The PDK used here is IHP SG13G2 with a modified .lib file: the timing, capacitance and power values were changed, while the .lef, .gds and wire RC files are unchanged. All results below are for the modified .lib, and differ from what the original PDK gives.

--- src/rtl/wb_rr_arbiter_pkg.sv ---
// Shared types and constants for the Wishbone round-robin arbiter.
// Holds the FSM state encoding, bus widths and the timeout read-data default.
package wb_rr_arbiter_pkg;

    localparam int MAX_MASTERS = 8;
    localparam int IDX_W       = 3;
    localparam int ADDR_W      = 32;
    localparam int DATA_W      = 32;

    localparam logic [DATA_W-1:0] TIMEOUT_DATA_DEFAULT = 32'hDEAD_BEEF;

    typedef enum logic {
        IDLE,
        OWNED
    } arb_state_t;

    function automatic logic [IDX_W-1:0] onehot_to_idx(input logic [MAX_MASTERS-1:0] onehot);
        logic [IDX_W-1:0] idx;
        idx = '0;
        for (int i = 0; i < MAX_MASTERS; i++) begin
            if (onehot[i]) idx = IDX_W'(i);
        end
        return idx;
    endfunction

endpackage

--- src/rtl/wb_rr_arbiter_pick.sv ---
// Purely combinational round-robin picker: the winner is the first requester
// strictly after last_owner, wrapping around the request vector.
module rr_pick
    import wb_rr_arbiter_pkg::*;
#(
    parameter int N = 2
) (
    input  logic [N-1:0]     req,
    input  logic [IDX_W-1:0] last_owner,
    output logic [N-1:0]     winner,
    output logic             valid
);

    // Outer loop walks priority order (offset from last_owner), inner loop
    // matches that position so every index is a plain loop variable.
    always_comb begin
        winner = '0;
        valid  = 1'b0;
        for (int k = 0; k < N; k++) begin
            for (int i = 0; i < N; i++) begin
                if (!valid && req[i] && (i == (int'(last_owner) + 1 + k) % N)) begin
                    winner[i] = 1'b1;
                    valid     = 1'b1;
                end
            end
        end
    end

endmodule

--- src/rtl/wb_rr_arbiter.sv ---
// Round-robin arbiter sharing one downstream Wishbone bus among N_MASTERS
// requesters, with locked ownership and a forced-termination timeout.
module wb_rr_arbiter
    import wb_rr_arbiter_pkg::*;
#(
    parameter int                 N_MASTERS      = 2,
    parameter int                 TIMEOUT_CYCLES = 1024,
    parameter logic [DATA_W-1:0]  TIMEOUT_DATA   = TIMEOUT_DATA_DEFAULT
) (
    input  logic                          wb_clk,
    input  logic                          wb_rst_n,

    input  logic [N_MASTERS-1:0]          s_cyc,
    input  logic [N_MASTERS-1:0]          s_stb,
    input  logic [N_MASTERS-1:0]          s_we,
    input  logic [N_MASTERS*ADDR_W-1:0]   s_adr,
    input  logic [N_MASTERS*DATA_W-1:0]   s_wdata,
    output logic [N_MASTERS*DATA_W-1:0]   s_rdata,
    output logic [N_MASTERS-1:0]          s_ack,

    output logic                          m_cyc,
    output logic                          m_stb,
    output logic                          m_we,
    output logic [ADDR_W-1:0]             m_adr,
    output logic [DATA_W-1:0]             m_wdata,
    input  logic [DATA_W-1:0]             m_rdata,
    input  logic                          m_ack,

    output logic [N_MASTERS-1:0]          grant,
    output logic [15:0]                   timeout_count
);

    localparam logic [15:0] WAIT_LAST = 16'(TIMEOUT_CYCLES - 1);

    arb_state_t          state;
    logic [IDX_W-1:0]    owner_idx;
    logic [IDX_W-1:0]    last_owner;
    logic [15:0]         wait_cnt;
    logic                fire;

    logic [N_MASTERS-1:0] pick_winner;
    logic                 pick_valid;

    logic                owner_cyc;
    logic                owner_stb;
    logic                owner_we;
    logic [ADDR_W-1:0]   owner_adr;
    logic [DATA_W-1:0]   owner_wdata;
    logic                live;

    rr_pick #(.N(N_MASTERS)) u_pick (
        .req        (s_cyc),
        .last_owner (last_owner),
        .winner     (pick_winner),
        .valid      (pick_valid)
    );

    // grant is only non-zero while OWNED, so it doubles as the owner select.
    always_comb begin
        owner_cyc   = 1'b0;
        owner_stb   = 1'b0;
        owner_we    = 1'b0;
        owner_adr   = '0;
        owner_wdata = '0;
        for (int i = 0; i < N_MASTERS; i++) begin
            if (grant[i]) begin
                owner_cyc   = s_cyc[i];
                owner_stb   = s_stb[i];
                owner_we    = s_we[i];
                owner_adr   = s_adr[i*ADDR_W +: ADDR_W];
                owner_wdata = s_wdata[i*DATA_W +: DATA_W];
            end
        end
    end

    // Reset gates the bus combinationally so an in-flight transfer drops at once;
    // fire is registered, keeping m_stb free of any path from m_ack.
    always_comb begin
        live    = (state == OWNED) && wb_rst_n;
        m_cyc   = live && owner_cyc && !fire;
        m_stb   = live && owner_stb && !fire;
        m_we    = live && owner_we;
        m_adr   = live ? owner_adr   : '0;
        m_wdata = live ? owner_wdata : '0;
        s_ack   = '0;
        s_rdata = '0;
        for (int i = 0; i < N_MASTERS; i++) begin
            if (live && grant[i]) begin
                s_ack[i]                     = fire || m_ack;
                s_rdata[i*DATA_W +: DATA_W]  = fire ? TIMEOUT_DATA : m_rdata;
            end
        end
    end

    // NOTE: every register here uses non-blocking assignment so all state
    // updates see the pre-edge values, independent of statement order.
    always_ff @(posedge wb_clk) begin
        if (!wb_rst_n) begin
            state         <= IDLE;
            grant         <= '0;
            owner_idx     <= '0;
            last_owner    <= IDX_W'(N_MASTERS - 1);
            wait_cnt      <= '0;
            fire          <= 1'b0;
            timeout_count <= '0;
        end else begin
            if (state == OWNED && fire && timeout_count != 16'hFFFF) begin
                timeout_count <= timeout_count + 16'd1;
            end
            case (state)
                IDLE: begin
                    wait_cnt <= '0;
                    fire     <= 1'b0;
                    if (pick_valid) begin
                        state     <= OWNED;
                        grant     <= pick_winner;
                        owner_idx <= onehot_to_idx(MAX_MASTERS'(pick_winner));
                    end
                end
                OWNED: begin
                    if (!owner_cyc) begin
                        state      <= IDLE;
                        grant      <= '0;
                        last_owner <= owner_idx;
                        wait_cnt   <= '0;
                        fire       <= 1'b0;
                    end else if (fire) begin
                        fire     <= 1'b0;
                        wait_cnt <= '0;
                    end else if (m_ack || !owner_stb) begin
                        wait_cnt <= '0;
                    end else if (wait_cnt == WAIT_LAST) begin
                        fire <= 1'b1;
                    end else begin
                        wait_cnt <= wait_cnt + 16'd1;
                    end
                end
                default: state <= IDLE;
            endcase
        end
    end

endmodule

--- config.mk ---
export PLATFORM = ihp-sg13g2
export DESIGN_NAME = wb_rr_arbiter
export DESIGN_NICKNAME = d
export VERILOG_FILES = /design/src/rtl/wb_rr_arbiter_pkg.sv /design/src/rtl/wb_rr_arbiter_pick.sv /design/src/rtl/wb_rr_arbiter.sv
export SDC_FILE = /design/constraint.sdc
export NUM_CORES = 1
export LEC_CHECK = 0
export ABC_AREA = 0
export BUFFER_PORTS_ARGS = -buffer_cell sg13g2_buf_1
export CELL_PAD_IN_SITES_DETAIL_PLACEMENT = 1
export CELL_PAD_IN_SITES_GLOBAL_PLACEMENT = 1
export CORE_MARGIN = 25
export CORE_UTILIZATION = 27
export DETAILED_ROUTE_END_ITERATION = 8
export LIB_FILES = /design/modified/sg13g2_stdcell_typ_1p20V_25C.lib
export PLACE_DENSITY = 0.93
export REMOVE_ABC_BUFFERS = 1
export SLEW_MARGIN = 40
export SYNTH_ARGS = -nofsm -noshare
export SYNTH_HDL_FRONTEND = slang
export SYNTH_HIERARCHICAL = 1
export SYNTH_SLANG_ARGS = --single-unit
--- constraint.sdc ---
create_clock -name wb_clk -period 1.6 [get_ports wb_clk]
set_clock_uncertainty 0.1 [all_clocks]
set_input_delay 0.08 -clock wb_clk [delete_from_list [all_inputs] [get_ports wb_clk]]
set_output_delay 0.08 -clock wb_clk [all_outputs]
set_load 0.02 [all_outputs]
--- ihp-sg13g2_excerpts/config.mk ---
# Some lines of ihp-sg13g2/config.mk
# The design's config.mk overrides what is set with ?=.
export DONT_USE_CELLS += \
sg13g2_lgcp_1 \
sg13g2_sighold \
sg13g2_slgcp_1 \
sg13g2_dfrbp_2
export CORE_MARGIN ?= 17.5
export PLACE_DENSITY ?= 0.65
export MIN_ROUTING_LAYER    ?= Metal2
export MAX_ROUTING_LAYER    ?= Metal5
--- ihp-sg13g2_excerpts/tech.lef ---
# Some lines of ihp-sg13g2/lef/sg13g2_tech.lef
LAYER Metal2
  TYPE ROUTING ;
  DIRECTION VERTICAL ;
  PITCH 0.48 ;
  WIDTH 0.20 ;
END Metal2
LAYER Metal3
  TYPE ROUTING ;
  DIRECTION HORIZONTAL ;
  PITCH 0.42 ;
  WIDTH 0.20 ;
END Metal3
LAYER Metal4
  TYPE ROUTING ;
  DIRECTION VERTICAL ;
  PITCH 0.48 ;
  WIDTH 0.20 ;
END Metal4
LAYER Metal5
  TYPE ROUTING ;
  DIRECTION HORIZONTAL ;
  PITCH 0.42 ;
  WIDTH 0.20 ;
END Metal5
# Some lines of ihp-sg13g2/lef/sg13g2_stdcell.lef
SITE CoreSite
  CLASS CORE ;
  SIZE 0.48 BY 3.78 ;
END CoreSite
--- ihp-sg13g2_excerpts/setRC.tcl ---
# Some lines of ihp-sg13g2/setRC.tcl
# Resistance in kohm and capacitance in pF, per um of wire. Final timing uses extracted values instead.
set_layer_rc -layer Metal2 -resistance 2.53519E-03 -capacitance 1.69121E-04
set_layer_rc -layer Metal3 -resistance 1.54329E-03 -capacitance 1.82832E-04
set_layer_rc -layer Metal4 -resistance 6.31424E-04 -capacitance 1.66454E-04
set_layer_rc -layer Metal5 -resistance 6.84051E-04 -capacitance 8.57431E-05
set_wire_rc -signal -resistance 2.07259E-03 -capacitance 1.73072E-04
set_wire_rc -clock -resistance 2.48603E-03 -capacitance 1.44812E-04
--- ihp-sg13g2_excerpts/modified/cells.lib ---
/* Modified .lib (not the original IHP SG13G2 values) */
/* An excerpt, not the whole library; the values are the modified ones that the flow read. Cells:
   for some kinds of gate, the type with the most instances after synthesis of the first run. It
   also covers part of the worst setup path after synthesis of the first run. Some of that path's
   arcs have their delay table, with only the index points near the path's slews and loads. Of an
   arc's conditions, only those that set its delay on the path are kept. The other tables are
   samples, cut to their first index points. Other cells, attributes and tables are omitted. */
/* /design/modified/sg13g2_stdcell_typ_1p20V_25C.lib (modified) */
library (sg13g2_stdcell_typ_1p20V_25C) {
  delay_model : table_lookup;
  capacitive_load_unit (1,pf);
  leakage_power_unit : "1pW";
  time_unit : "1ns";
  voltage_unit : "1V";
  nom_voltage : 1.2;
  power_lut_template (POWER_7x7ds1) {
    variable_1 : input_transition_time;
    variable_2 : total_output_net_capacitance;
  }
  lu_table_template (TIMING_DELAY_7x7ds1) {
    variable_1 : input_net_transition;
    variable_2 : total_output_net_capacitance;
  }
  power_lut_template (passive_POWER_7x1ds1) {
    variable_1 : input_transition_time;
  }
  cell (sg13g2_a22oi_1) {
    area : 10.8486;
    cell_leakage_power : 277.73;
    pin (Y) {
      direction : "output";
      function : "!((A1*A2)+(B1*B2))";
      timing () {
        related_pin : "A1";
        timing_sense : negative_unate;
        timing_type : combinational;
        cell_rise (TIMING_DELAY_7x7ds1) {
          index_1 ("0.0186, 0.0966, 0.174");
          index_2 ("0.001, 0.0234");
          values ( \
            "0.0443417, 0.152151", \
            "0.067263, 0.179462", \
            "0.0808934, 0.202195" \
          );
        }
      }
      internal_power () {
        related_pin : "B2";
        rise_power (POWER_7x7ds1) {
          index_1 ("0.0186, 0.0966");
          index_2 ("0.001, 0.0234");
          values ( \
            "0.00383108, 0.00419284", \
            "0.00343903, 0.00385808" \
          );
        }
      }
    }
    pin (A1) {
      direction : "input";
      capacitance : 0.00238978;
      rise_capacitance : 0.00237204;
      fall_capacitance : 0.00240752;
    }
    pin (A2) {
      direction : "input";
      capacitance : 0.00238368;
      rise_capacitance : 0.00242324;
      fall_capacitance : 0.00234413;
    }
    pin (B1) {
      direction : "input";
      capacitance : 0.00233916;
      rise_capacitance : 0.00244479;
      fall_capacitance : 0.00223354;
    }
    pin (B2) {
      direction : "input";
      capacitance : 0.00232185;
      rise_capacitance : 0.00237067;
      fall_capacitance : 0.00227304;
    }
  }
  cell (sg13g2_and2_1) {
    area : 9.072;
    cell_leakage_power : 205.039;
    pin (X) {
      direction : "output";
      function : "(A*B)";
    }
    pin (A) {
      direction : "input";
      capacitance : 0.00216118;
      rise_capacitance : 0.00216271;
      fall_capacitance : 0.00215963;
    }
    pin (B) {
      direction : "input";
      capacitance : 0.0021557;
      rise_capacitance : 0.00220107;
      fall_capacitance : 0.00211033;
    }
  }
  cell (sg13g2_and4_1) {
    area : 14.5152;
    pin (X) {
      direction : "output";
      function : "(A*B*C*D)";
      timing () {
        related_pin : "B";
        timing_sense : positive_unate;
        timing_type : combinational;
        cell_rise (TIMING_DELAY_7x7ds1) {
          index_1 ("0.0186, 0.0966");
          index_2 ("0.001, 0.0234, 0.039");
          values ( \
            "0.165858, 0.274036, 0.332492", \
            "0.20416, 0.312709, 0.371778" \
          );
        }
      }
    }
    pin (A) {
      direction : "input";
      capacitance : 0.0020143;
      rise_capacitance : 0.00200294;
      fall_capacitance : 0.00202567;
    }
    pin (B) {
      direction : "input";
      capacitance : 0.00212142;
      rise_capacitance : 0.00215072;
      fall_capacitance : 0.00209211;
    }
    pin (C) {
      direction : "input";
      capacitance : 0.00211751;
      rise_capacitance : 0.00215472;
      fall_capacitance : 0.0020803;
    }
    pin (D) {
      direction : "input";
      capacitance : 0.00212428;
      rise_capacitance : 0.00216951;
      fall_capacitance : 0.00207903;
    }
  }
  cell (sg13g2_buf_2) {
    area : 9.072;
    cell_leakage_power : 437.523;
    pin (X) {
      direction : "output";
      function : "A";
    }
    pin (A) {
      direction : "input";
      capacitance : 0.00214779;
      rise_capacitance : 0.00218366;
      fall_capacitance : 0.00211193;
    }
  }
  cell (sg13g2_buf_8) {
    area : 23.5872;
    pin (X) {
      direction : "output";
      function : "A";
      timing () {
        related_pin : "A";
        timing_sense : positive_unate;
        timing_type : combinational;
        cell_rise (TIMING_DELAY_7x7ds1) {
          index_1 ("0.0186, 0.0966, 0.174");
          index_2 ("0.001, 0.1872, 0.312");
          values ( \
            "0.075425, 0.17376, 0.23298", \
            "0.126466, 0.226388, 0.285408", \
            "0.159673, 0.262246, 0.321138" \
          );
        }
      }
    }
    pin (A) {
      direction : "input";
      capacitance : 0.00702394;
      rise_capacitance : 0.00714126;
      fall_capacitance : 0.00690663;
    }
  }
  cell (sg13g2_dfrbpq_1) {
    area : 48.9888;
    cell_leakage_power : 1429.44;
    pin (Q) {
      direction : "output";
      function : "IQ";
      timing () {
        related_pin : "CLK";
        timing_sense : non_unate;
        timing_type : rising_edge;
        cell_rise (TIMING_DELAY_7x7ds1) {
          index_1 ("0.0186, 0.0966");
          index_2 ("0.001, 0.0234, 0.039");
          values ( \
            "0.143807, 0.203832, 0.243682", \
            "0.178372, 0.238926, 0.278883" \
          );
        }
      }
    }
    pin (CLK) {
      direction : "input";
      capacitance : 0.00301895;
      rise_capacitance : 0.00323659;
      fall_capacitance : 0.00276504;
      internal_power () {
        rise_power (passive_POWER_7x1ds1) {
          index_1 ("0.0186, 0.0966, 0.174");
          values ( \
            "0.0108259, 0.0104473, 0.0104732" \
          );
        }
      }
    }
    pin (D) {
      direction : "input";
      capacitance : 0.00154739;
      rise_capacitance : 0.00153639;
      fall_capacitance : 0.00155839;
    }
    pin (RESET_B) {
      direction : "input";
      capacitance : 0.00554446;
      rise_capacitance : 0.00555528;
      fall_capacitance : 0.00553543;
    }
    ff (IQ,IQN) {
      clear : "RESET_B'";
      clocked_on : "CLK";
      next_state : "D";
    }
  }
  cell (sg13g2_inv_1) {
    area : 5.4432;
    cell_leakage_power : 115.296;
    pin (Y) {
      direction : "output";
      function : "!(A)";
      timing () {
        related_pin : "A";
        timing_sense : negative_unate;
        timing_type : combinational;
        cell_rise (TIMING_DELAY_7x7ds1) {
          index_1 ("0.0186, 0.0966, 0.174");
          index_2 ("0.001, 0.0234");
          values ( \
            "0.0232381, 0.0959335", \
            "0.0450117, 0.143938", \
            "0.055889, 0.181964" \
          );
        }
      }
    }
    pin (A) {
      direction : "input";
      capacitance : 0.0028101;
      rise_capacitance : 0.00286082;
      fall_capacitance : 0.0027594;
    }
  }
  cell (sg13g2_mux2_1) {
    area : 18.144;
    cell_leakage_power : 436.02;
    pin (X) {
      direction : "output";
      function : "(!S*A0)+(S*A1)";
      timing () {
        related_pin : "A0";
        timing_sense : positive_unate;
        timing_type : combinational;
        cell_rise (TIMING_DELAY_7x7ds1) {
          index_1 ("0.0186, 0.0966, 0.174");
          index_2 ("0.001, 0.0234, 0.039");
          values ( \
            "0.087094, 0.164946, 0.213881", \
            "0.126244, 0.204463, 0.253504", \
            "0.152886, 0.232089, 0.281288" \
          );
        }
      }
    }
    pin (A0) {
      direction : "input";
      capacitance : 0.00250249;
      rise_capacitance : 0.00254071;
      fall_capacitance : 0.00246427;
    }
    pin (A1) {
      direction : "input";
      capacitance : 0.00259615;
      rise_capacitance : 0.00263421;
      fall_capacitance : 0.00255809;
    }
    pin (S) {
      direction : "input";
      capacitance : 0.00454528;
      rise_capacitance : 0.00458693;
      fall_capacitance : 0.00450363;
    }
  }
  cell (sg13g2_nand2_1) {
    area : 7.2576;
    cell_leakage_power : 181.99;
    pin (Y) {
      direction : "output";
      function : "!(A*B)";
    }
    pin (A) {
      direction : "input";
      capacitance : 0.00222217;
      rise_capacitance : 0.00225428;
      fall_capacitance : 0.00219005;
    }
    pin (B) {
      direction : "input";
      capacitance : 0.00229315;
      rise_capacitance : 0.00238394;
      fall_capacitance : 0.00220235;
    }
  }
  cell (sg13g2_nand4_1) {
    area : 10.8864;
    pin (Y) {
      direction : "output";
      function : "!(A*B*C*D)";
      timing () {
        related_pin : "B";
        timing_sense : negative_unate;
        timing_type : combinational;
        cell_fall (TIMING_DELAY_7x7ds1) {
          index_1 ("0.0186, 0.0966");
          index_2 ("0.001, 0.0234");
          values ( \
            "0.0605397, 0.211818", \
            "0.0825388, 0.239041" \
          );
        }
      }
    }
    pin (A) {
      direction : "input";
      capacitance : 0.00221069;
      rise_capacitance : 0.0022349;
      fall_capacitance : 0.00218648;
    }
    pin (B) {
      direction : "input";
      capacitance : 0.00231796;
      rise_capacitance : 0.00239237;
      fall_capacitance : 0.00224354;
    }
    pin (C) {
      direction : "input";
      capacitance : 0.00233238;
      rise_capacitance : 0.00241658;
      fall_capacitance : 0.00224818;
    }
    pin (D) {
      direction : "input";
      capacitance : 0.00230949;
      rise_capacitance : 0.00240338;
      fall_capacitance : 0.00221561;
    }
  }
  cell (sg13g2_nor2_1) {
    area : 7.2576;
    cell_leakage_power : 110.288;
    pin (Y) {
      direction : "output";
      function : "!(A+B)";
      internal_power () {
        related_pin : "B";
        rise_power (POWER_7x7ds1) {
          index_1 ("0.0186, 0.0966, 0.174");
          index_2 ("0.001, 0.0234");
          values ( \
            "0.00307025, 0.00364451", \
            "0.0029556, 0.00329636", \
            "0.00316739, 0.00326596" \
          );
        }
      }
    }
    pin (A) {
      direction : "input";
      capacitance : 0.00331434;
      rise_capacitance : 0.00328328;
      fall_capacitance : 0.00334541;
    }
    pin (B) {
      direction : "input";
      capacitance : 0.00318178;
      rise_capacitance : 0.00326212;
      fall_capacitance : 0.00310142;
    }
  }
  cell (sg13g2_nor2_2) {
    area : 10.8864;
    pin (Y) {
      direction : "output";
      function : "!(A+B)";
      timing () {
        related_pin : "B";
        timing_sense : negative_unate;
        timing_type : combinational;
        cell_rise (TIMING_DELAY_7x7ds1) {
          index_1 ("0.0186, 0.0966");
          index_2 ("0.001, 0.0234");
          values ( \
            "0.0276442, 0.0883923", \
            "0.0459106, 0.118585" \
          );
        }
      }
    }
    pin (A) {
      direction : "input";
      capacitance : 0.00632562;
      rise_capacitance : 0.00627578;
      fall_capacitance : 0.00637545;
    }
    pin (B) {
      direction : "input";
      capacitance : 0.00610871;
      rise_capacitance : 0.00626872;
      fall_capacitance : 0.00594869;
    }
  }
  cell (sg13g2_o21ai_1) {
    area : 9.072;
    cell_leakage_power : 195.026;
    pin (Y) {
      direction : "output";
      function : "!((A1+A2)*B1)";
      timing () {
        related_pin : "A1";
        timing_sense : negative_unate;
        timing_type : combinational;
        cell_rise (TIMING_DELAY_7x7ds1) {
          index_1 ("0.0186, 0.0966, 0.174");
          index_2 ("0.001, 0.0234");
          values ( \
            "0.0568153, 0.190083", \
            "0.0810461, 0.217627", \
            "0.0968014, 0.2412" \
          );
        }
      }
    }
    pin (A1) {
      direction : "input";
      capacitance : 0.0028321;
      rise_capacitance : 0.00290991;
      fall_capacitance : 0.00275429;
    }
    pin (A2) {
      direction : "input";
      capacitance : 0.0028061;
      rise_capacitance : 0.00296313;
      fall_capacitance : 0.00264907;
    }
    pin (B1) {
      direction : "input";
      capacitance : 0.00269609;
      rise_capacitance : 0.00277168;
      fall_capacitance : 0.0026205;
    }
  }
  cell (sg13g2_or2_1) {
    area : 9.072;
    cell_leakage_power : 272.301;
    pin (X) {
      direction : "output";
      function : "(A+B)";
    }
    pin (A) {
      direction : "input";
      capacitance : 0.00266625;
      rise_capacitance : 0.00265604;
      fall_capacitance : 0.00267645;
    }
    pin (B) {
      direction : "input";
      capacitance : 0.00248089;
      rise_capacitance : 0.00253688;
      fall_capacitance : 0.00242489;
    }
  }
  cell (sg13g2_or3_1) {
    area : 12.7008;
    pin (X) {
      direction : "output";
      function : "(A+B+C)";
      timing () {
        related_pin : "B";
        timing_sense : positive_unate;
        timing_type : combinational;
        cell_fall (TIMING_DELAY_7x7ds1) {
          index_1 ("0.0186, 0.0966, 0.174");
          index_2 ("0.001, 0.0234");
          values ( \
            "0.157572, 0.249806", \
            "0.192215, 0.284778", \
            "0.217918, 0.312427" \
          );
        }
      }
    }
    pin (A) {
      direction : "input";
      capacitance : 0.00280177;
      rise_capacitance : 0.00281319;
      fall_capacitance : 0.00279035;
    }
    pin (B) {
      direction : "input";
      capacitance : 0.00272984;
      rise_capacitance : 0.00276953;
      fall_capacitance : 0.00269015;
    }
    pin (C) {
      direction : "input";
      capacitance : 0.00259533;
      rise_capacitance : 0.00269934;
      fall_capacitance : 0.00249132;
    }
  }
  cell (sg13g2_tiehi) {
    area : 7.2576;
    cell_leakage_power : 146.327;
    pin (L_HI) {
      direction : "output";
      function : "1";
    }
  }
  cell (sg13g2_xnor2_1) {
    area : 14.5152;
    cell_leakage_power : 436.278;
    pin (Y) {
      direction : "output";
      function : "!(A^B)";
    }
    pin (A) {
      direction : "input";
      capacitance : 0.00545314;
      rise_capacitance : 0.00548533;
      fall_capacitance : 0.00542094;
    }
    pin (B) {
      direction : "input";
      capacitance : 0.00493566;
      rise_capacitance : 0.00495632;
      fall_capacitance : 0.004915;
    }
  }
  cell (sg13g2_xor2_1) {
    area : 14.5152;
    pin (X) {
      direction : "output";
      function : "(A^B)";
      timing () {
        related_pin : "B";
        timing_sense : positive_unate;
        timing_type : combinational;
        when : "!A";
        cell_fall (TIMING_DELAY_7x7ds1) {
          index_1 ("0.0186, 0.0966");
          index_2 ("0.001, 0.0234, 0.039");
          values ( \
            "0.0655812, 0.11492, 0.143424", \
            "0.0908642, 0.141373, 0.170121" \
          );
        }
      }
    }
    pin (A) {
      direction : "input";
      capacitance : 0.00557291;
      rise_capacitance : 0.00563924;
      fall_capacitance : 0.00550657;
    }
    pin (B) {
      direction : "input";
      capacitance : 0.00498154;
      rise_capacitance : 0.00506027;
      fall_capacitance : 0.00490282;
    }
  }
}
# results with the modified .lib
Cells and area after synthesis of the first run, for the excerpt's cell types
Cells by type: nor2_1 (number 118, area of all instances 856.4 µm²); inv_1 (number 74, area of all instances 402.8 µm²); a22oi_1 (number 67, area of all instances 726.9 µm²); dfrbpq_1 (number 38, area of all instances 1861.6 µm²); buf_2 (number 16, area of all instances 145.2 µm²); nand2_1 (number 16, area of all instances 116.1 µm²); and2_1 (number 11, area of all instances 99.8 µm²); xnor2_1 (number 10, area of all instances 145.2 µm²); o21ai_1 (number 10, area of all instances 90.7 µm²); nand4_1 (number 9, area of all instances 98.0 µm²); buf_8 (number 6, area of all instances 141.5 µm²); xor2_1 (number 6, area of all instances 87.1 µm²); or2_1 (number 3, area of all instances 27.2 µm²); and4_1 (number 2, area of all instances 29.0 µm²); mux2_1 (number 1, area of all instances 18.1 µm²); or3_1 (number 1, area of all instances 12.7 µm²); nor2_2 (number 1, area of all instances 10.9 µm²); tiehi (number 1, area of all instances 7.3 µm²); other types (16) (number 91, area of all instances 894.5 µm²); total (number 481, area of all instances 5770.9 µm²).

Cell delays on the worst setup path before layout of the first run
OpenSTA, ideal clock, no wires.

Kind: reg2reg. Launch clock arrival: 0.0000 ns.

Arc by arc: dfrbpq_1 (arc CLK->Q, edges rise->rise, input slew 0.0000 ns, fanout 4, load capacitance 0.0124 pF, arc delay 0.1660 ns); and4_1 (arc B->X, edges rise->rise, input slew 0.0560 ns, fanout 1, load capacitance 0.0071 pF, arc delay 0.2139 ns); buf_8 (arc A->X, edges rise->rise, input slew 0.0713 ns, fanout 5, load capacitance 0.0123 pF, arc delay 0.1159 ns); nand4_1 (arc B->Y, edges rise->fall, input slew 0.0301 ns, fanout 1, load capacitance 0.0029 pF, arc delay 0.0767 ns); buf_4 (arc A->X, edges fall->fall, input slew 0.0634 ns, fanout 5, load capacitance 0.0143 pF, arc delay 0.1259 ns); or3_1 (arc B->X, edges fall->fall, input slew 0.0372 ns, fanout 1, load capacitance 0.0049 pF, arc delay 0.1819 ns); xor2_1 (arc B->X, edges fall->fall, input slew 0.0497 ns, fanout 1, load capacitance 0.0060 pF, arc delay 0.0867 ns); nor2_2 (arc B->Y, edges fall->rise, input slew 0.0485 ns, fanout 1, load capacitance 0.0015 pF, arc delay 0.0362 ns).

Data arrival time: 1.0033 ns. Data required time: 1.3914 ns. Path slack: 0.3881 ns.

# results with the modified .lib
==> results of run 1 <==
==> routing by layer <==
layer	up-vias	share of wire, %
Metal1	2354	-
Metal2	2245	56
Metal3	132	41
Metal4	0	3.3
Metal5	-	0
==> power groups by stage <==
stage               logic (uW)  registers [uW]  clock network (uW)
floorplan                  105            1290                   0
global placement           277            1290                   0
detailed placement         286            1290                   0
CTS                        289            1270                 861
global route               338            1270                 908
finish                     312            1270                 847
==> area by class of cell <==
type / instances / area [um2]
tie cells: 38 / 276
fillers: 1721 / 12000
multi-input cells: 327 / 3030
flip-flops and latches: 38 / 1860
clock buffers: 11 / 241
inverters: 74 / 403
repair buffers: 382 / 3050
==> stage by stage <==
stage | util (%) | instance area (um2) | TNS (ns) | hold slack, ns
final | 42.4 | 8860 | 0 | 0.0432
after global routing | 42.4 | 8860 | -0.981 | 0.0547
after CTS | 41.0 | 8550 | 0 | 0.0480
after detailed placement | 39.7 | 8280 | 0 | 0.150
after global placement | 39.7 | 8280 | 0 | 0.147
after floorplan | - | 5570 | -55.57 | 0.0519
==> flip-flops by register name (all words and copies together), names as in the netlist <==
name	flops
fire	1
state	1
timeout_count	16
wait_cnt	16
last_owner	1
grant	2
owner_idx	1
==> critical path: cells and delay by family (launching register included) <==
family                 cells  cell delay [ns]
DFF                        1             0.19
and+or+nand+nor            1             0.24
buffers and inverters      4             0.58
AOI/OAI and AO/OA          1             0.11
==> worst max path at each step <==
stage | start | to | cells past startpoint
floorplan | grant[0] | m_adr[0] | 4
global placement | wb_rst_n | m_adr[26] | 7
detailed placement | wb_rst_n | m_adr[24] | 8
CTS | grant[0] | s_rdata[20] | 6
global route | state | m_adr[6] | 6
finish | grant[1] | m_adr[6] | 6
==> timing repair <==
action,4_1_cts,5_1_grt
endpoints found under the setup margin,65,82
pin swaps,1,3
resized for setup,7,69
setup buffers,2,9
cloned,0,0
==> metrics.md, run 1 <==
| Metric | Value |
|---|---|
| Status | `finished clean` |
| Cell breakdown of the critical path | `and3_2, buf_4, buf_1, a22oi_1, inv_1, buf_2` |
| Detailed placement HPWL | `23.8 mm` |
| Gr usage total | `8.79%` |
| NetSw | `414 uW` |
| DRC Markers | `0` |
| Crit path largest cell delay | `0.24 ns` |
| Worst EP required | `1.42 ns` |
| Clock sinks | `38` |
| Avg Vias per Cell | `5.44` |
| Dpl cells | `849` |
| Max Cap Viol | `0` |
| GRT Metal4 Usage | `0%` |
| CTS Buf Count | `9` |
| Arr. time, crit path | `1.36 ns` |
| Initial drt markers | `333` |
| Clock buffer depth | `2` |
| FF-to-FF setup slack | `0.23 ns` |
| Relative slew slack | `87.1%` |
| Int Pwr | `2010 uW` |
| Reg2reg start | `grant[1]` |
| CTS Hold Bufs | `0` |
| R2R depth | `6` |
| Startpoint Class | `flop` |
| Number of buffers added on ports | `319` |
| Root Buffer | `buf_8` |
| Leakage | `1.69 uW` |
| Slew @ Worst Pin | `0.323 ns` |
| Starting Density | `27.6%` |
| Most frequent cells in the layout | `buf_1 (313), nor2_1 (117), inv_1 (74)` |
| Vias in the first global route | `4,544` |
| HP Class | `in -> reg` |
| Detail Route Metal3 WL | `11.5 mm` |
| Diodes inserted | `0` |
| Pwr Density | `274 nW/um2` |
| Worst skew pair latency | `0.24 ns` |
| Dpl ws | `0.124 ns` |
| Tot Pwr | `2430 uW` |
| Final period utilization | `96.3%` |
| Hold_sp | `m_ack` |
| Clock power frac | `34.8%` |
| Hold path depth | `4` |
| WL Metal2 | `15.7 mm` |
| Core Region | `20,900 um2` |
| Worst Hold Path EP | `wait_cnt[11]` |
| RSZ-0062 raised after global routing | `yes` |
| Placer Congestion | `0.662` |
| Largest net degree at the start of global routing | `9` |
| Commonest non-fill, non-tap cell in the layout | `buf_1` |
| Fmax | `649 MHz` |
| H-tree levels | `3` |
| Area growth, synth to finish | `53.7%` |
| DR WL Metal4 | `932 um` |
| Reg-to-reg endpoint | `wait_cnt[9]` |
| Tmin final | `1.54 ns` |
| GRT Metal2 Usage | `23.1%` |
| Syn. warnings | `4` |
| Fin. Hold Viols | `0` |
| IO Count | `320` |
| Final Routed Wirelength | `28.1 mm` |
| Sw frac | `17.0%` |
| Antenna violations before repair | `0` |
| Final setup violating endpoints | `0` |
| Grt Metal3 use | `13.2%` |
| Crit-path max FO | `8` |
| Final #Nets | `1,039` |
| Combinational share of power | `12.8%` |
| Chip Height | `196 um` |
| Non-filler cells, final | `870` |
| Global-route wire length before repair | `37.0 mm` |
| Mean Syn Cell Area | `12.0 um2` |
| Syn Inst Count | `480` |
| Crit Path Class | `reg -> out` |
| Max-fanout violation count | `0` |
| CP endpoint kind | `output pin` |
| 1st-pass router iterations | `4` |
| Flop pwr share | `52.3%` |
| Routed length per instance | `32.3 um` |
| Via count | `4,731` |
| TritonCTS clock tree | `built` |
| Worst setup margin | `0.0593 ns` |
| FP Rows | `38` |
| Share of layout cells above drive strength 1 | `10.1%` |
| Clk pin slew, worst setup/hold paths | `0.04 ns` |
| Tap Count | `0` |
| Die width | `196 um` |
| Routed Antenna Nets | `0` |
| Pins over their slew limit | `0` |
| Worst vdd ir | `6.01 mV` |
| Crit-path slowest cell | `and3_2` |
| GRT busiest layer | `Metal2` |
| Die area | `38,500 um2` |
| Total grt overflow | `0` |
| Post-Synthesis Cell Area | `5770 um2` |
Power figures use the tool's default switching activity.
==> inputs of run 2 (changes only) <==
--- a/config.mk
+++ b/config.mk
@@ -10,10 +10,10 @@
 export CELL_PAD_IN_SITES_DETAIL_PLACEMENT = 1
 export CELL_PAD_IN_SITES_GLOBAL_PLACEMENT = 1
 export CORE_MARGIN = 25
-export CORE_UTILIZATION = 27
+export CORE_UTILIZATION = 25
 export DETAILED_ROUTE_END_ITERATION = 8
 export LIB_FILES = /design/modified/sg13g2_stdcell_typ_1p20V_25C.lib
-export PLACE_DENSITY = 0.93
+export PLACE_DENSITY = 0.91
 export REMOVE_ABC_BUFFERS = 1
 export SLEW_MARGIN = 40
 export SYNTH_ARGS = -nofsm -noshare
==> constraint.sdc (replaced) <==
create_clock -name wb_clk -period 1.3 [get_ports wb_clk]
set_clock_uncertainty 0.1 [all_clocks]
set_input_delay 0.065 -clock wb_clk [delete_from_list [all_inputs] [get_ports wb_clk]]
set_output_delay 0.065 -clock wb_clk [all_outputs]
set_load 0.02 [all_outputs]
# results with the modified .lib
==> run 2 against run 1 <==
The flow now finishes with violations (negative setup slack). Clock-buffer cell count is the same. Design area up 42%. Sequential power is 23% higher. Combinational power increased by 100%. Largest power group unchanged.
==> metrics.md, run 2 (synthesis results as in run 1) <==
| Metric | Value |
|---|---|
| Status | `complete, but fails checks` |
| Failing checks | `negative setup slack` |
| Biggest regs | `timeout_count (16), wait_cnt (16), grant (2)` |
| Global-route wire length before repair | `46.7 mm (+26%)` |
| Die width | `202 um (+2.9%)` |
| # fillers | `1,553 (-9.8%)` |
| Chip Height | `202 um (+2.9%)` |
| Tap Count | `0 (unchanged)` |
| Fmax | `703 MHz` |
| Pins over their slew limit | `0 (unchanged)` |
| Clock buffer depth | `2 (unchanged)` |
| Placer Congestion | `0.629 (-5.0%)` |
| Starting Density | `25.9% (-1.7 points)` |
| IO Count | `320 (unchanged)` |
| Worst setup margin | `-0.123 ns (-0.182 ns)` |
| Final core utilization | `56.4% (+14 points)` |
| Share of layout cells above drive strength 1 | `37.9% (+28 points)` |
| CTS Hold Bufs | `0 (unchanged)` |
| Core Region | `22,300 um2 (+6.7%)` |
| 1st-pass router iterations | `5 (+1)` |
| Clk pin slew, worst setup/hold paths | `0.04 ns (about the same)` |
| Routed length per instance | `42.3 um (+31%)` |
| Clock sinks | `38 (unchanged)` |
| HP Class | `in -> reg` |
| Number of buffers added on ports | `319 (unchanged)` |
| Most frequent cells in the layout | `buf_1 (219), buf_8 (160), a22oi_1 (67)` |
| Final Routed Wirelength | `38.2 mm (+36%)` |
| Detailed placement HPWL | `24.8 mm (+4.1%)` |
| Non-filler cells, final | `903 (+3.8%)` |
| Relative slew slack | `88.8% (+1.7 points)` |
| Final setup violating endpoints | `100 (+100)` |
| Startpoint Class | `flop` |
| Fin. Hold Viols | `0 (unchanged)` |
| Final period utilization | `109%` |
| Tmin final | `1.42 ns` |
| Largest net degree at the start of global routing | `9 (unchanged)` |
| Root Buffer | `buf_8` |
| Max Cap Viol | `0 (unchanged)` |
| Worst vdd ir | `4.31 mV (-28%)` |
| Final #Nets | `1,072 (+3.2%)` |
| Commonest non-fill, non-tap cell in the layout | `buf_1` |
| Slew @ Worst Pin | `0.281 ns (-0.0419 ns)` |
| Dpl cells | `868 (+2.2%)` |
| Setup TNS | `-4.98 ns (-4.98 ns)` |
| CTS Buf Count | `9 (unchanged)` |
| Area growth, synth to finish | `118%` |
| Crit Path Class | `reg -> out` |
| Avg Vias per Cell | `5.98 (+10%)` |
| H-tree levels | `3 (unchanged)` |
| Die area | `40,800 um2 (+5.9%)` |
| Vias in the first global route | `5,029 (+11%)` |
| Crit-path max FO | `7 (-1)` |
| Leakage | `1.63 uW (-3.8%)` |
| Antenna violations before repair | `0 (unchanged)` |
| Arr. time, crit path | `1.26 ns (-0.10 ns)` |
| FP Rows | `39 (+2.6%)` |
| Initial drt markers | `553 (+66%)` |
| Max-fanout violation count | `0 (unchanged)` |
| Pwr Density | `258 nW/um2 (-5.8%)` |
| Worst skew pair latency | `0.23 ns (about the same)` |
| Worst EP required | `1.13 ns (-0.29 ns)` |
| CP endpoint kind | `output pin` |
| TritonCTS clock tree | `built` |
| RSZ-0062 raised after global routing | `yes` |
| Diodes inserted | `0 (unchanged)` |
| DRC Markers | `0 (unchanged)` |
| Routed Antenna Nets | `0 (unchanged)` |
| Via count | `5,402 (+14%)` |
| Total grt overflow | `0 (unchanged)` |
| Gr usage total | `10.5% (+1.7 points)` |
## run 2: cell type report
cell class	instances	area (um2)	area share (%)
repair buffers	415	6400	50.9
multi-input cells	327	3290	26.1
flip-flops and latches	38	1870	14.8
inverters	74	508	4.04
tie cells	38	276	2.19
clock buffers	11	241	1.92
## run 2: power breakdown
part           switching, uW  internal [uW]
Sequential              4.91           1560
Combinational            270            369
Clock                    314            729
## run 2: per-layer routing
layer	vias up	routed length (um)	GRT usage, %
Metal1	2415	-	-
Metal3	334	13700	13.4
Metal4	0	3160	0.508
Metal5	-	0	0
Metal2	2653	21300	30.1
## run 2: per-stage QoR
stage          cell area, um2  power, uW  setup WS [ns]  hold WS [ns]
4_1_cts                 10500       3100        -0.0583        0.0681
5_1_grt                 12600       3350         -0.221        0.0912
3_5_place_dp             8440       1940        -0.0865         0.145
3_3_place_gp             8440       1930        -0.0121         0.143
6_report                12600       3250         -0.123        0.0669
2_1_floorplan            5570       1710          -1.14        0.0369
## run 2: worst paths after layout
check	slack [ns]	startpoint	endpoint	depth (start not counted)
min	0.07	s_cyc[0]	grant[1]	4
max reg2reg	-0.11	state	timeout_count[10]	8
min reg2reg	0.16	wait_cnt[9]	wait_cnt[9]	2
max	-0.12	state	s_rdata[54]	7
## run 2: repair_timing
action | in CTS | in global routing
endpoints found under the setup margin | 129 | 151
pin swaps | 63 | 50
resized for setup | 256 | 279
setup buffers | 8 | 20
## run 2: worst max-delay path, stage by stage, from the launching register on
cell and delay [ns]:
dfrbpq_2 0.18, buf_1 0.10, nand3_1 0.11, buf_8 0.16
buf_16 0.12, buf_16 0.10, nor2_1 0.08, buf_2 0.18
==> inputs of run 3 (changes only) <==
--- a/config.mk
+++ b/config.mk
@@ -10,10 +10,10 @@
 export CELL_PAD_IN_SITES_DETAIL_PLACEMENT = 1
 export CELL_PAD_IN_SITES_GLOBAL_PLACEMENT = 1
 export CORE_MARGIN = 25
-export CORE_UTILIZATION = 25
+export CORE_UTILIZATION = 27
 export DETAILED_ROUTE_END_ITERATION = 8
 export LIB_FILES = /design/modified/sg13g2_stdcell_typ_1p20V_25C.lib
-export PLACE_DENSITY = 0.91
+export PLACE_DENSITY = 0.93
 export REMOVE_ABC_BUFFERS = 1
 export SLEW_MARGIN = 40
 export SYNTH_ARGS = -nofsm -noshare
==> constraint.sdc (replaced) <==
create_clock -name wb_clk -period 1.4 [get_ports wb_clk]
set_clock_uncertainty 0.1 [all_clocks]
set_input_delay 0.07 -clock wb_clk [delete_from_list [all_inputs] [get_ports wb_clk]]
set_output_delay 0.07 -clock wb_clk [all_outputs]
set_load 0.02 [all_outputs]
# results with the modified .lib
==> run 3 against run 2 <==
The flow still finishes with violations (negative setup slack). Combinational power shrank 28%. Core utilization shrank 6.9 points. Sequential power shrank 7%. Design area shrank 18%. Worst hold slack lost 0.0070 ns. Critical endpoint is now m_wdata[27]. Largest cell class unchanged. Largest power group unchanged.
==> metrics.md, run 3 (synthesis results as in run 1) <==
| Metric | Value |
|---|---|
| Routed Antenna Nets | `0 (unchanged)` |
| Status | `complete, but fails checks` |
| TritonCTS clock tree | `built` |
| Biggest regs | `timeout_count (16), wait_cnt (16), grant (2)` |
| Pins over their slew limit | `0 (unchanged)` |
| Vias in the first global route | `4,749 (-5.6%)` |
| DRC Markers | `0 (unchanged)` |
| Total grt overflow | `0 (unchanged)` |
| WL Metal2 | `18.8 mm (-12%)` |
| DR top layer | `Metal5` |
| Diodes inserted | `0 (unchanged)` |
| Startpoint Class | `flop` |
| Core Region | `20,900 um2 (-6.3%)` |
| Detailed placement HPWL | `23.5 mm (-5.2%)` |
| Max-fanout violation count | `0 (unchanged)` |
| Most frequent cells in the layout | `buf_1 (244), nor2_1 (117), buf_8 (85)` |
| Worst skew pair latency | `0.23 ns (about the same)` |
| Relative slew slack | `88.2% (-0.61 points)` |
| Initial drt markers | `521 (-5.8%)` |
| Tap Count | `0 (unchanged)` |
| Starting Density | `27.6% (+1.7 points)` |
| Die width | `196 um (-2.8%)` |
| Largest net degree at the start of global routing | `9 (unchanged)` |
| Arr. time, crit path | `1.28 ns (+0.02 ns)` |
| Detail Route Metal3 WL | `12.3 mm (-10%)` |
| # fillers | `1,588 (+2.3%)` |
| Hold_sp | `s_cyc[0]` |
| Area growth, synth to finish | `79.3%` |
| Chip Height | `196 um (-2.8%)` |
| Clock sinks | `38 (unchanged)` |
| Final period utilization | `104%` |
| 1st-pass router iterations | `5 (unchanged)` |
| R2R depth | `7 (-1)` |
| Tot Pwr | `2880 uW (-11%)` |
| Reg2reg start | `state` |
| Routed length per instance | `38.7 um (-8.5%)` |
| Global-route wire length before repair | `41.0 mm (-12%)` |
| Gr usage total | `9.81% (-0.71 points)` |
| Antenna violations before repair | `0 (unchanged)` |
| Via count | `5,190 (-3.9%)` |
| Leakage | `1.60 uW (-1.6%)` |
| DR WL Metal4 | `2.78 mm (-12%)` |
| Worst setup margin | `-0.0531 ns (+0.0698 ns)` |
| Final setup violating endpoints | `20 (-80%)` |
| CP endpoint kind | `output pin` |
| Fin. Hold Viols | `0 (unchanged)` |
| Die area | `38,500 um2 (-5.6%)` |
| Clk pin slew, worst setup/hold paths | `0.04 ns (about the same)` |
| FP Rows | `38 (-2.6%)` |
| Max Cap Viol | `0 (unchanged)` |
| Pwr Density | `279 nW/um2 (+7.8%)` |
| Clock buffer depth | `2 (unchanged)` |
| Avg Vias per Cell | `5.92 (-1.1%)` |
| Crit Path Class | `reg -> out` |
| IO Count | `320 (unchanged)` |
| Share of layout cells above drive strength 1 | `23.9% (-14 points)` |
| Root Buffer | `buf_8` |
| Reg-to-reg endpoint | `timeout_count[13]` |
| Number of buffers added on ports | `319 (unchanged)` |
| CTS Buf Count | `9 (unchanged)` |
| Final #Nets | `1,046 (-2.4%)` |
| Placer Congestion | `0.657 (+4.4%)` |
| Slew @ Worst Pin | `0.296 ns (+0.0153 ns)` |
| HP Class | `in -> reg` |
| Setup TNS | `-0.495 ns (+4.48 ns)` |
| Hold path depth | `4 (unchanged)` |
| Worst vdd ir | `4.99 mV (+16%)` |
| Final Routed Wirelength | `33.9 mm (-11%)` |
| H-tree levels | `3 (unchanged)` |
| FF-to-FF setup slack | `0.08 ns (+0.19 ns)` |
| Crit-path max FO | `8 (+1)` |
| Worst Hold Path EP | `owner_idx[0]` |
| Tmin final | `1.45 ns` |
| Failing checks | `negative setup slack` |
| Commonest non-fill, non-tap cell in the layout | `buf_1` |
| Fmax | `688 MHz` |
| RSZ-0062 raised after global routing | `yes` |
| Worst EP required | `1.23 ns (+0.10 ns)` |
[run 3: critical path, stage by stage, from the launching register on]
cell and delay (ns):
dfrbpq_2 0.18, and3_2 0.29, buf_8 0.19, buf_16 0.12, a22oi_1 0.09, inv_2 0.07, buf_8 0.11
[run 3: stage by stage]
stage	area, um2	std cells	hold slack, ns	worst slack (ns)	util [%]
CTS	9320	869	0.0478	-0.0427	44.6
finish	10300	877	0.0600	-0.0531	49.5
global placement	8330	854	0.147	0.0813	39.9
floorplan	5570	477	0.0419	-1.04	-
global route	10300	877	0.0901	-0.152	49.5
detailed placement	8330	854	0.147	0.0414	39.9
[run 3: worst max-delay path by stage]
stage / start / endpoint / slack (ns)
3_3_place_gp: wb_rst_n / m_wdata[16] / 0.08
3_5_place_dp: grant[1] / m_wdata[1] / 0.04
5_1_grt: state / m_wdata[27] / -0.15
6_report: state / m_wdata[27] / -0.05
4_1_cts: state / m_wdata[1] / -0.04
2_1_floorplan: grant[0] / m_adr[0] / -1.04
[run 3: per-layer routing]
metal	GRT usage, %	vias to the layer above
Metal1	-	2360
Metal2	26.8	2504
Metal3	13.5	316
Metal4	0.480	10
Metal5	0	-
[run 3: cell type report]
cell class                      instances  area (um2)  share of cell area (%)
Inverter                               74         483                    4.67
Timing Repair Buffer                  389        4440                    43.0
Tie cell                               38         276                    2.67
Sequential cell                        38        1870                    18.0
Multi-Input combinational cell        327        3030                    29.3
Clock buffer                           11         241                    2.33
[run 3: what timing repair did]
action,4_1_cts,5_1_grt
endpoints found under the setup margin,125,136
resized for setup,143,148
hold buffers,0,0
setup buffers,4,9
pin swaps,2,43
[run 3: where the power goes]
group          internal, uW  switching (uW)
combinational           253             211
clock                   677             286
sequential             1450            3.86
